**src/rtl/aurora_gt_link_ctrl.sv**
```systemverilog
// Routes a contiguous group of Aurora lanes onto a QSFP GT pin bundle and supervises link
// bring-up: pma_init/reset_pb sequencing, link-up timeout with retry, status and event counters.
module aurora_gt_link_ctrl #(
    parameter int NUM_QSFP_LANES  = 4,
    parameter int NUM_LANES       = 1,
    parameter int LANE_BASE       = 0,
    parameter int PMA_INIT_CYCLES = 128,
    parameter int RESET_PB_CYCLES = 64,
    parameter int CHUP_TIMEOUT    = 1 << 20,
    parameter int MAX_RETRIES     = 8,
    parameter int CNT_W           = 16
) (
    input  logic                      init_clk,
    input  logic                      rst,
    input  logic [NUM_QSFP_LANES-1:0] GT_SERIAL_RX_0_rxp,
    input  logic [NUM_QSFP_LANES-1:0] GT_SERIAL_RX_0_rxn,
    output logic [NUM_QSFP_LANES-1:0] GT_SERIAL_TX_0_txp,
    output logic [NUM_QSFP_LANES-1:0] GT_SERIAL_TX_0_txn,
    output logic [NUM_LANES-1:0]      AuroraGT_rxp,
    output logic [NUM_LANES-1:0]      AuroraGT_rxn,
    input  logic [NUM_LANES-1:0]      AuroraGT_txp,
    input  logic [NUM_LANES-1:0]      AuroraGT_txn,
    input  logic                      enable,
    input  logic                      channel_up,
    input  logic [NUM_LANES-1:0]      lane_up,
    input  logic                      clear_cnt,
    output logic                      pma_init,
    output logic                      reset_pb,
    output logic                      link_ok,
    output logic                      link_failed,
    output logic [CNT_W-1:0]          retry_cnt,
    output logic [CNT_W-1:0]          down_cnt,
    output logic [2:0]                state
);
    localparam int MAX_PR = (PMA_INIT_CYCLES > RESET_PB_CYCLES) ? PMA_INIT_CYCLES : RESET_PB_CYCLES;
    localparam int MAX_T  = (CHUP_TIMEOUT > MAX_PR) ? CHUP_TIMEOUT : MAX_PR;
    localparam int TW     = (MAX_T > 1) ? $clog2(MAX_T) : 1;

    localparam logic [TW-1:0]    PMA_LAST    = TW'(PMA_INIT_CYCLES - 1);
    localparam logic [TW-1:0]    PB_LAST     = TW'(RESET_PB_CYCLES - 1);
    localparam logic [TW-1:0]    CHUP_LAST   = TW'(CHUP_TIMEOUT - 1);
    localparam logic [CNT_W-1:0] CNT_MAX     = {CNT_W{1'b1}};
    localparam logic [CNT_W-1:0] RETRY_LIMIT = CNT_W'(MAX_RETRIES);
    localparam bit               LIMIT_ON    = (MAX_RETRIES != 0);

    generate
        if (LANE_BASE + NUM_LANES > NUM_QSFP_LANES) begin : g_bad_lane_map
            $error("aurora_gt_link_ctrl: LANE_BASE+NUM_LANES exceeds NUM_QSFP_LANES");
        end
        if (!(NUM_LANES == 1 || NUM_LANES == 2 || NUM_LANES == 4)) begin : g_bad_num_lanes
            $error("aurora_gt_link_ctrl: NUM_LANES must be 1, 2 or 4");
        end
        if (PMA_INIT_CYCLES < 1 || RESET_PB_CYCLES < 1 || CHUP_TIMEOUT < 1) begin : g_bad_cycles
            $error("aurora_gt_link_ctrl: cycle parameters must be at least 1");
        end
    endgenerate

    typedef enum logic [2:0] {
        ST_IDLE    = 3'd0,
        ST_PMA_RST = 3'd1,
        ST_PB_RST  = 3'd2,
        ST_WAIT_UP = 3'd3,
        ST_UP      = 3'd4,
        ST_FAIL    = 3'd5
    } state_e;

    function automatic logic [CNT_W-1:0] sat_inc(input logic [CNT_W-1:0] v);
        return (v == CNT_MAX) ? v : v + CNT_W'(1'b1);
    endfunction

    state_e             state_q, state_d;
    logic [TW-1:0]      timer_q, timer_d;
    logic [CNT_W-1:0]   retry_cnt_q, retry_cnt_d;
    logic [CNT_W-1:0]   down_cnt_q, down_cnt_d;
    logic               pma_init_q, pma_init_d;
    logic               reset_pb_q, reset_pb_d;
    logic               link_ok_q, link_ok_d;
    logic               link_failed_q, link_failed_d;
    logic [NUM_LANES:0] meta_q, meta_d, sync_q, sync_d;
    logic               up_s;
    logic               down_inc_s;
    logic               unused_rx_pins;

    // Lane routing is pure wiring; QSFP TX lanes outside the group idle low.
    always_comb begin
        GT_SERIAL_TX_0_txp = '0;
        GT_SERIAL_TX_0_txn = '0;
        GT_SERIAL_TX_0_txp[LANE_BASE +: NUM_LANES] = AuroraGT_txp;
        GT_SERIAL_TX_0_txn[LANE_BASE +: NUM_LANES] = AuroraGT_txn;
    end

    assign AuroraGT_rxp   = GT_SERIAL_RX_0_rxp[LANE_BASE +: NUM_LANES];
    assign AuroraGT_rxn   = GT_SERIAL_RX_0_rxn[LANE_BASE +: NUM_LANES];
    assign unused_rx_pins = ^{GT_SERIAL_RX_0_rxp, GT_SERIAL_RX_0_rxn};

    // Two-flop synchronisers for channel_up (MSB) and every lane_up bit.
    always_comb begin
        meta_d = {channel_up, lane_up};
        sync_d = meta_q;
    end

    assign up_s = &sync_q;

    // Next-state, timer and counter logic; outputs are decoded from the next state.
    always_comb begin
        state_d     = state_q;
        timer_d     = timer_q;
        retry_cnt_d = retry_cnt_q;
        down_inc_s  = 1'b0;
        if (!enable) begin
            state_d     = ST_IDLE;
            timer_d     = '0;
            retry_cnt_d = '0;
        end else begin
            case (state_q)
                ST_IDLE: begin
                    state_d = ST_PMA_RST;
                    timer_d = '0;
                end
                ST_PMA_RST: begin
                    if (timer_q == PMA_LAST) begin
                        state_d = ST_PB_RST;
                        timer_d = '0;
                    end else begin
                        timer_d = timer_q + TW'(1'b1);
                    end
                end
                ST_PB_RST: begin
                    if (timer_q == PB_LAST) begin
                        state_d = ST_WAIT_UP;
                        timer_d = '0;
                    end else begin
                        timer_d = timer_q + TW'(1'b1);
                    end
                end
                ST_WAIT_UP: begin
                    if (up_s) begin
                        state_d     = ST_UP;
                        timer_d     = '0;
                        retry_cnt_d = '0;
                    end else if (timer_q == CHUP_LAST) begin
                        timer_d     = '0;
                        retry_cnt_d = sat_inc(retry_cnt_q);
                        if (LIMIT_ON && (retry_cnt_d == RETRY_LIMIT)) begin
                            state_d = ST_FAIL;
                        end else begin
                            state_d = ST_PMA_RST;
                        end
                    end else begin
                        timer_d = timer_q + TW'(1'b1);
                    end
                end
                ST_UP: begin
                    if (!up_s) begin
                        state_d    = ST_PMA_RST;
                        timer_d    = '0;
                        down_inc_s = 1'b1;
                    end else begin
                        state_d = ST_UP;
                    end
                end
                ST_FAIL: begin
                    state_d = ST_FAIL;
                end
                default: begin
                    state_d = ST_IDLE;
                    timer_d = '0;
                end
            endcase
        end
        // A coincident clear beats the channel-down increment.
        down_cnt_d    = clear_cnt ? '0 : (down_inc_s ? sat_inc(down_cnt_q) : down_cnt_q);
        pma_init_d    = (state_d == ST_IDLE) || (state_d == ST_PMA_RST) || (state_d == ST_FAIL);
        reset_pb_d    = !((state_d == ST_WAIT_UP) || (state_d == ST_UP));
        link_ok_d     = (state_d == ST_UP);
        link_failed_d = (state_d == ST_FAIL);
    end

    // State, synchroniser and output registers with synchronous reset.
    always_ff @(posedge init_clk) begin
        if (rst) begin
            state_q       <= ST_IDLE;
            timer_q       <= '0;
            retry_cnt_q   <= '0;
            down_cnt_q    <= '0;
            pma_init_q    <= 1'b1;
            reset_pb_q    <= 1'b1;
            link_ok_q     <= 1'b0;
            link_failed_q <= 1'b0;
            meta_q        <= '0;
            sync_q        <= '0;
        end else begin
            state_q       <= state_d;
            timer_q       <= timer_d;
            retry_cnt_q   <= retry_cnt_d;
            down_cnt_q    <= down_cnt_d;
            pma_init_q    <= pma_init_d;
            reset_pb_q    <= reset_pb_d;
            link_ok_q     <= link_ok_d;
            link_failed_q <= link_failed_d;
            meta_q        <= meta_d;
            sync_q        <= sync_d;
        end
    end

    assign pma_init    = pma_init_q;
    assign reset_pb    = reset_pb_q;
    assign link_ok     = link_ok_q;
    assign link_failed = link_failed_q;
    assign retry_cnt   = retry_cnt_q;
    assign down_cnt    = down_cnt_q;
    assign state       = state_q;

endmodule

```
**config.mk**
```make
export PLATFORM = asap7
export DESIGN_NAME = aurora_gt_link_ctrl
export DESIGN_NICKNAME = d
export VERILOG_FILES = /design/src/rtl/aurora_gt_link_ctrl.sv
export SDC_FILE = /design/constraint.sdc
export NUM_CORES = 1
export LEC_CHECK = 0
export ABC_AREA = 1
export BUFFER_PORTS_ARGS = -buffer_cell BUFx2_ASAP7_75t_R
export CELL_PAD_IN_SITES_DETAIL_PLACEMENT = 1
export CELL_PAD_IN_SITES_GLOBAL_PLACEMENT = 1
export CORE_ASPECT_RATIO = 0.75
export CORE_MARGIN = 1.2
export CORE_UTILIZATION = 49
export CORNER = TC
export CTS_BUF_LIST = BUFx16f_ASAP7_75t_R
export DETAILED_ROUTE_END_ITERATION = 6
export PLACE_DENSITY_LB_ADDON = 0.15
export SYNTH_ARGS = -nofsm -noshare
export SYNTH_HDL_FRONTEND = slang
export SYNTH_SLANG_ARGS = --single-unit
export TNS_END_PERCENT = 50
```
**constraint.sdc**
```tcl
# times in ps, capacitances in fF
create_clock -name init_clk -period 670 [get_ports init_clk]
set_clock_uncertainty 10 [all_clocks]
set_input_delay 67 -clock init_clk [delete_from_list [all_inputs] [get_ports init_clk]]
set_output_delay 67 -clock init_clk [all_outputs]
set_load 2 [all_outputs]
```
==> results of run 1 <==
-- registers in the layout (all words and copies together) (netlist names) --
| signal | flops |
|---|---|
| timer_q | 20 |
| reset_pb | 1 |
| retry_cnt | 16 |
| pma_init | 1 |
| state | 3 |
| down_cnt | 16 |
| link_failed | 1 |
| sync_q | 2 |
| meta_q | 2 |
| link_ok | 1 |
-- worst register-to-register path: cells and delay by family (launching register included) --
| kind | cells | stage delay [ps] |
|---|---|---|
| flip-flops | 1 | 64 |
| AND/OR/NAND/NOR | 8 | 211 |
| buffers and inverters | 2 | 67 |
| AO/OA/AOI/OAI | 1 | 27 |
-- per-layer routing --
layer  wire [um]  share of wire  track usage  vias to the layer above
M3           440           0.41        0.133                      130
M1             -              -            -                     1572
M4            61          0.057       0.0244                       43
M6             0              0            0                        0
M2           530           0.50        0.197                     2094
M7             0              0            0                        -
M5            33          0.031       0.0237                        0
-- cells by family after synthesis --
| kind of cell | count (synthesis) | share of synthesized area |
|---|---|---|
| xor gates and xnor gates | 8 | 0.0223 |
| AOI/OAI and AO/OA | 85 | 0.167 |
| DFF | 63 | 0.319 |
| buffers and inverters | 101 | 0.0979 |
| other | 1 | 0.000759 |
| and+or+nand+nor | 222 | 0.393 |
-- power by group --
| part | switching (uW) | internal [uW] |
|---|---|---|
| clock | 51.8 | 94.4 |
| sequential | 0.357 | 113 |
| combinational | 4.84 | 2.31 |
| total | 57.0 | 210 |
-- area by class of cell --
class	count	area (sq um)	area share
Clock buffer	9	2.89	0.0448
Clock inverter	7	0.408	0.00633
Inverter	79	3.63	0.0563
Multi-Input combinational cell	315	33.6	0.521
Sequential cell	63	18.4	0.285
Tap cell	68	1.98	0.0308
Tie cell	6	0.262	0.00407
Timing Repair Buffer	45	3.30	0.0511
-- metrics by stage --
step / setup WS (ps) / util
after floorplan: 327 / -
after global placement: 277 / 0.534
after detailed placement: 274 / 0.534
after CTS: 275 / 0.563
after global routing: 261 / 0.563
final: 276 / 0.563
-- cells in the mapped netlist (all sizes together) --
cell,n,area (sq um)
AO21,25,2.19
XOR2,8,1.28
AND4,4,0.408
BUF,22,2.01
DFFHQN,63,18.4
OA21,16,1.63
NOR3,12,2.32
AOI211,10,1.75
OA211,1,0.117
AOI21,13,1.52
OAI21,18,2.10
NAND3,5,0.802
OR4,1,0.117
OR2,1,0.0875
AND5,3,0.350
OR3,5,0.437
TIELO,1,0.0437
NAND2,58,5.60
AND3,22,1.95
NOR2,78,7.52
AND2,33,3.09
AOI221,1,0.204
INV,79,3.63
AO22,1,0.131
-- path summary, 6_finish.rpt --
path / cells after the start / to / slack [ps] / startpoint
setup / recovery: 11 / retry_cnt[11] / 276 / timer_q[11]
hold / removal: 2 / sync_q[1] / 30 / rst
setup reg to reg: 11 / retry_cnt[11] / 276 / timer_q[11]
hold reg to reg: 1 / sync_q[0] / 40 / meta_q[0]
-- cells in the final DEF (no fill, tap or decap), types with 4 or more instances in the layout --
cell type  instances
AND2x2            30
AND3x1            20
AND4x1             4
AO21x1            25
AOI211x1          10
AOI21x1           13
BUFx16f            9
BUFx2             44
DFFHQNx1          63
INVx1             73
INVx2              9
NAND2x1           49
NAND2x2            9
NAND3x1            5
NOR2x1            66
NOR2x2            12
NOR3x1             9
OA21x2            16
OAI21x1           18
OR3x1              5
TIELOx1            6
XOR2x2             8
==> impl_metrics.toml, run 1 <==
[run_status]
outcome = "finished clean"

[route]
routed_wl_um = 1070
first_iter_violations = 52
ant_nets = 0
wire_per_inst_um = 1.80
vias = 3839
routed_via_density = 6.48
remaining_drc_errors = 0
dr.pass1.iters = 2

[cts]
cts.repair.resized = 0
postCtsSetupBuffers = 0
cts_root_buf = "BUFx16f"
numCtsBuffers = 9
clockBufferDepth = 2
clkTransAtPathRegs_ps = 10
ctsHoldBuffers = 0
clk_latency_ps = 48
cts_sinks = 63
cts_tree = "done"
h-tree-depth = 3

[worst_setup_path]
criticalPathCategory = "reg2reg"
critPathMaxFanout = 15
crit_path_end_kind = "flip-flop"
crit_family = "simple AND/OR/NAND/NOR gates"
path_cells = "NOR2x1 -> AND3x1 -> INVx2 -> NOR2x1 -> AND2x2 -> NAND2x2 -> AND2x4 -> NOR2x2 -> INVx1 -> AO21x1 -> AND3x1"
cp-start-kind = "flip-flop"
crit_buf_inv = 2
max_stage_delay_ps = 64
required_ps = 692
cp_slowest_cell = "DFFHQNx1"
arrival_ps = 416

[flow_run]
cap_violations = 0

[place]
dp.cells = 576
dp_hpwl_um = 834
port_buffers = 44
place_area_sq_um = 61.1
place.gp.congestion = 0.545

[layout]
diodes = 0
area.growth.synth_to_final_pct = 11.8
nNetsFinal = 535
finalNonFillerCells = 592
design_area_sq_um = 64.4
fillers = 859
drive_gt1_frac = 0.292

[die]
num_rows = 34
initial_utilization = 0.504
die_x_um = 14.9
dieArea_sq_um = 176
die_h_um = 11.8
core_area_sq_um = 115
ios = 65

[sta]
setup_tns_ps = 0
fmax_ghz = 2.54
tightest_slew_ps = 116
rsz0062_at_grt = "no"
slew_headroom = 0.639
finalCritPeriodShare = 0.588
maxSlewViolCount = 0
hold_slack_ps = 29.9
final-hold-violation-count = 0
setup_viol = 0
fin_crit_ps = 394

[global_route]
track_usage = 0.0774
grt_pass1_vias = 3705
grt_max_degree = 20
grt_pass1_wl_um = 1780
grt-ovfl-total = 0

[yosys]
avgSynthCellArea_sq_um = 0.120
ys_types = 36
synth.ff_latch_count = 63
yosys_warnings = 1
ys_seq_area_frac = 0.319
syn_inst = 480
synth_area_sq_um = 57.7

[power_and_ir_drop]
ir_drop_mv = 1.71
power_density_nw_per_um2 = 4150
leakage_uw = 0.0603
power.total_uw = 267

[min_path]
hp-class = "in2reg"
Power figures use the tool's default switching activity.
==> run 2, diff against run 1 <==
--- a/config.mk
+++ b/config.mk
@@ -11,7 +11,7 @@
 export CELL_PAD_IN_SITES_GLOBAL_PLACEMENT = 1
 export CORE_ASPECT_RATIO = 0.75
 export CORE_MARGIN = 1.2
-export CORE_UTILIZATION = 49
+export CORE_UTILIZATION = 41
 export CORNER = TC
 export CTS_BUF_LIST = BUFx16f_ASAP7_75t_R
 export DETAILED_ROUTE_END_ITERATION = 6
==> constraint.sdc (replaced) <==
# times in ps, capacitances in fF
create_clock -name init_clk -period 352 [get_ports init_clk]
set_clock_uncertainty 10 [all_clocks]
set_input_delay 35.2 -clock init_clk [delete_from_list [all_inputs] [get_ports init_clk]]
set_output_delay 35.2 -clock init_clk [all_outputs]
set_load 2 [all_outputs]
==> run 2 against run 1 <==
Compared with the run above: critical path depth grew 2; cell count grew 8.3%; global-route usage shrank 0.68 points; utilization shrank 5.6 points; via count grew 4.2%; power grew 90%; clock power grew 90%; wire length grew 6.1%; sequential power grew 89%; worst setup slack lost 270 ps; largest cell class unchanged.
==> impl_metrics.toml, run 2 (synthesis gave the netlist of run 1 again) <==
[run_status]
outcome = "finished clean"

[route]
remaining_drc_errors = 0
first_iter_violations = 38
dr.pass1.iters = 4
routed_wl_um = 1130
wire_per_inst_um = 1.76
routed_via_density = 6.24
ant_nets = 0
vias = 4000

[layout]
drive_gt1_frac = 0.356
design_area_sq_um = 68.9
largest_reg_flops = 20
diodes = 0
top_register = "timer_q"
nNetsFinal = 578
area.growth.synth_to_final_pct = 19.6
finalNonFillerCells = 641
final_common_cell = "INVx1"
final_cell_mix = "INVx1, NOR2x1, DFFHQNx1"

[cts]
clockBufferDepth = 2
h-tree-depth = 3
numCtsBuffers = 9
cts_tree = "done"
clk_latency_ps = 48
clkTransAtPathRegs_ps = 10
cts_root_buf = "BUFx16f"
cts_sinks = 63

[place]
port_buffers = 44
place_area_sq_um = 64.4
dp.cells = 615
place.gp.congestion = 0.564
dp_hpwl_um = 891

[sta]
fin_crit_ps = 341
final-hold-violation-count = 0
slew_headroom = 0.812
setup_tns_ps = 0
finalCritPeriodShare = 0.970
maxSlewViolCount = 0
rsz0062_at_grt = "yes"
fmax_ghz = 2.93
tightest_slew_ps = 60.0
setup_viol = 0

[min_path]
whs_path_depth = 3
hp-class = "in2reg"
hold_start = "rst"

[power_and_ir_drop]
p_clk_frac = 0.545
power_density_nw_per_um2 = 7380
seq_power_share = 0.425
switching_power_uw = 108
p_int_uw = 401
ir_drop_mv = 3.04
p_comb_frac = 0.029
power.total_uw = 509
leakage_uw = 0.0696
p_sw_frac = 0.212

[flow_run]
cap_violations = 0

[worst_setup_path]
r2r-start = "timer_q[1]"
worstSetupPathDepth = 13
cp-startpoint = "timer_q[1]"
path_cells = "INVx4 -> NAND2x2 -> OR4x2 -> NOR2x2 -> NAND2x2 -> INVx4 -> NAND2x2 -> AND2x4 -> NAND2x2 -> NAND2x2 -> OAI21x1 -> BUFx5 -> NOR3x1"
crit_top_cell = "NAND2x2"
rr_worst_depth = 13
cp_slowest_cell = "DFFHQNx1"
cp-start-kind = "flip-flop"
max_stage_delay_ps = 62
arrival_ps = 372
crit_path_end_kind = "flip-flop"
critPathMaxFanout = 7
crit_buf_inv = 3
crit_family = "simple AND/OR/NAND/NOR gates"
reg2reg_slack_ps = 11
criticalPathCategory = "reg2reg"
required_ps = 382

[global_route]
grt_pass1_vias = 3873
grt_max_degree = 19
grt-ovfl-total = 0
grt_pass1_wl_um = 1860
track_usage = 0.0705

[die]
initial_utilization = 0.424
core_area_sq_um = 136
ios = 65
dieArea_sq_um = 204
num_rows = 37
die_x_um = 16.1
die_h_um = 12.7
-- run 2: repair_timing --
action	4_1_cts	5_1_grt
endpoints found under the hold margin	4	0
setup buffers	0	7
setup endpoints to repair	0	22
hold buffers	3	0
gates resized for setup	0	9
-- run 2: layout make-up --
class,count,area [sq um]
clock inverters,7,0.408
inverters,79,3.65
tie cells,6,0.262
flip-flops and latches,63,18.4
well taps,74,2.16
fillers,962,67.0
repair buffers,88,7.25
clock buffers,9,2.89
multi-input cells,315,34.0
-- run 2: per-stage QoR --
step	hold WS [ps]	setup slack, ps	utilization
detailed placement	39.5	5.93	0.474
CTS	10.4	4.64	0.499
global placement	38.7	10.7	0.474
finish	11.3	10.7	0.507
global route	10.8	-3.38	0.507
floorplan	20.7	9.18	-
-- run 2: tightest hold or removal path, cell delays in order --
cell and delay [ps]:
BUFx2 13, BUFx2 21, NOR2x1 10
-- run 2: power by group through the flow --
stage	Clock, uW	Sequential (uW)	Combinational (uW)
final	277	216	14.9
after global routing	290	216	15.8
after CTS	282	216	15.0
after detailed placement	0	221	14.3
after global placement	0	221	14.2
after floorplan	0	221	13.8
-- run 2: final timing paths --
kind,end
setup / recovery,timer_q[10]
hold / removal,sync_q[1]
hold reg to reg,sync_q[0]
setup reg to reg,timer_q[10]
-- run 2: layer usage --
layer	part of all wire	GRT usage	up-vias	wire length, um
M2	0.49	0.179	2156	554
M7	0	0	-	0
M1	-	-	1657	-
M3	0.42	0.120	139	473
M4	0.062	0.0253	48	70
M5	0.029	0.0230	0	33
M6	0	0	0	0
==> run 3, diff against run 2 <==
--- a/config.mk
+++ b/config.mk
@@ -11,7 +11,7 @@
 export CELL_PAD_IN_SITES_GLOBAL_PLACEMENT = 1
 export CORE_ASPECT_RATIO = 0.75
 export CORE_MARGIN = 1.2
-export CORE_UTILIZATION = 41
+export CORE_UTILIZATION = 40
 export CORNER = TC
 export CTS_BUF_LIST = BUFx16f_ASAP7_75t_R
 export DETAILED_ROUTE_END_ITERATION = 6
==> run 3 against run 2 <==
Compared with the run above: first-iteration DRC count fell by 37%; sequential power is essentially flat; utilization is 0.83 points lower; largest cell class unchanged.
==> impl_metrics.toml, run 3 (synthesis gave the netlist of run 1 again) <==
[place]
dp_hpwl_um = 896
dp.cells = 613
place.gp.congestion = 0.539
port_buffers = 44

[die]
num_rows = 37
die_h_um = 12.8
core_area_sq_um = 138
initial_utilization = 0.419
ios = 65
dieArea_sq_um = 208
die_x_um = 16.3

[sta]
fmax_ghz = 2.92
fin_crit_ps = 342
setup_viol = 0
tightest_slew_ps = 105
maxSlewViolCount = 0
final-hold-violation-count = 0
hold_slack_ps = 10.6
rsz0062_at_grt = "yes"
finalCritPeriodShare = 0.973
slew_headroom = 0.672

[worst_setup_path]
cp-start-kind = "flip-flop"
criticalPathCategory = "reg2reg"
critPathMaxFanout = 19
crit_path_end_kind = "flip-flop"
required_ps = 381
reg2reg_slack_ps = 10
arrival_ps = 371

[cts]
cts_root_buf = "BUFx16f"
cts_tree = "done"
h-tree-depth = 3
clk_latency_ps = 49
cts_sinks = 63
clkTransAtPathRegs_ps = 10
clockBufferDepth = 2
numCtsBuffers = 9

[layout]
drive_gt1_frac = 0.340
diodes = 0
nNetsFinal = 570
final_common_cell = "INVx1"
finalNonFillerCells = 633
multi_input_area_sq_um = 33.6
top_register = "timer_q"
largest_reg_flops = 20
final_cell_mix = "INVx1, NOR2x1, DFFHQNx1"
ff_latch_area_sq_um = 18.4
area.growth.synth_to_final_pct = 19.0
fillers = 963

[global_route]
grt_max_degree = 20
grt_pass1_vias = 3890
track_usage = 0.0695
grt_pass1_wl_um = 1850
grt-ovfl-total = 0

[power_and_ir_drop]
ir_drop_mv = 3.07
power_density_nw_per_um2 = 8130
leakage_uw = 0.0694

[route]
first_iter_violations = 24
wire_per_inst_um = 1.79
dr.pass1.iters = 3
routed_via_density = 6.22
routed_wl_um = 1130
vias = 3939
ant_nets = 0
remaining_drc_errors = 0

[min_path]
hp-class = "in2reg"

[flow_run]
cap_violations = 0

[run_status]
outcome = "finished clean"
-- run 3: area by class of cell --
type	instances	area share
timing repair buffer	80	0.0971
tap	74	0.0314
inverter	79	0.0529
clock buffer	11	0.0514
multi-input combinational	315	0.490
sequential	63	0.268
tie	6	0.00382
clock inverter	5	0.00595
-- run 3: through the flow --
stage | worst slack, ps | area, sq um | total power [uW] | utilization | TNS, ps
after floorplan | 9.18 | 57.9 | 235 | - | 0
after global placement | 11.1 | 64.3 | 235 | 0.468 | 0
after detailed placement | 6.95 | 64.3 | 235 | 0.468 | 0
after CTS | 3.17 | 68.5 | 562 | 0.498 | 0
after global routing | -3.92 | 68.6 | 570 | 0.499 | -10.7
final | 9.63 | 68.6 | 558 | 0.499 | 0
-- run 3: critical path, stage by stage, from the launching register on --
cell      delay [ps]
DFFHQNx1          62
INVx4             15
NAND2x2           11
OR4x2             48
NOR2x2            19
NAND2x2           15
INVx4             12
NAND2x2           13
AND2x4            25
NAND2x2           13
NAND2x2           11
OAI21x1           15
BUFx10            36
AOI211x1          18
-- run 3: final timing paths --
check / start / end / cells past startpoint
min reg2reg: meta_q[0] / sync_q[0] / 1
max: timer_q[1] / timer_q[2] / 13
max reg2reg: timer_q[1] / timer_q[2] / 13
min: rst / sync_q[0] / 3
-- run 3: per-layer routing --
layer	wire, um	global-route usage
M2	562	0.178
M3	473	0.121
M4	68	0.0220
M5	29	0.0200
M6	0	0
M7	0	0
-- run 3: report_power, final --
group / leakage (uW) / switching [uW] / internal [uW] / total, uW
Combinational: 0.0495 / 9.51 / 5.07 / 14.6
Sequential: 0.0138 / 0.633 / 216 / 216
Clock: 0.00609 / 108 / 220 / 327
-- run 3: repair_timing --
item / in CTS / in global routing
setup buffers: 0 / 1
endpoints found under the setup margin: 0 / 22
hold endpoints to repair: 4 / 0
hold buffers: 3 / 0
gates resized for setup: 0 / 2
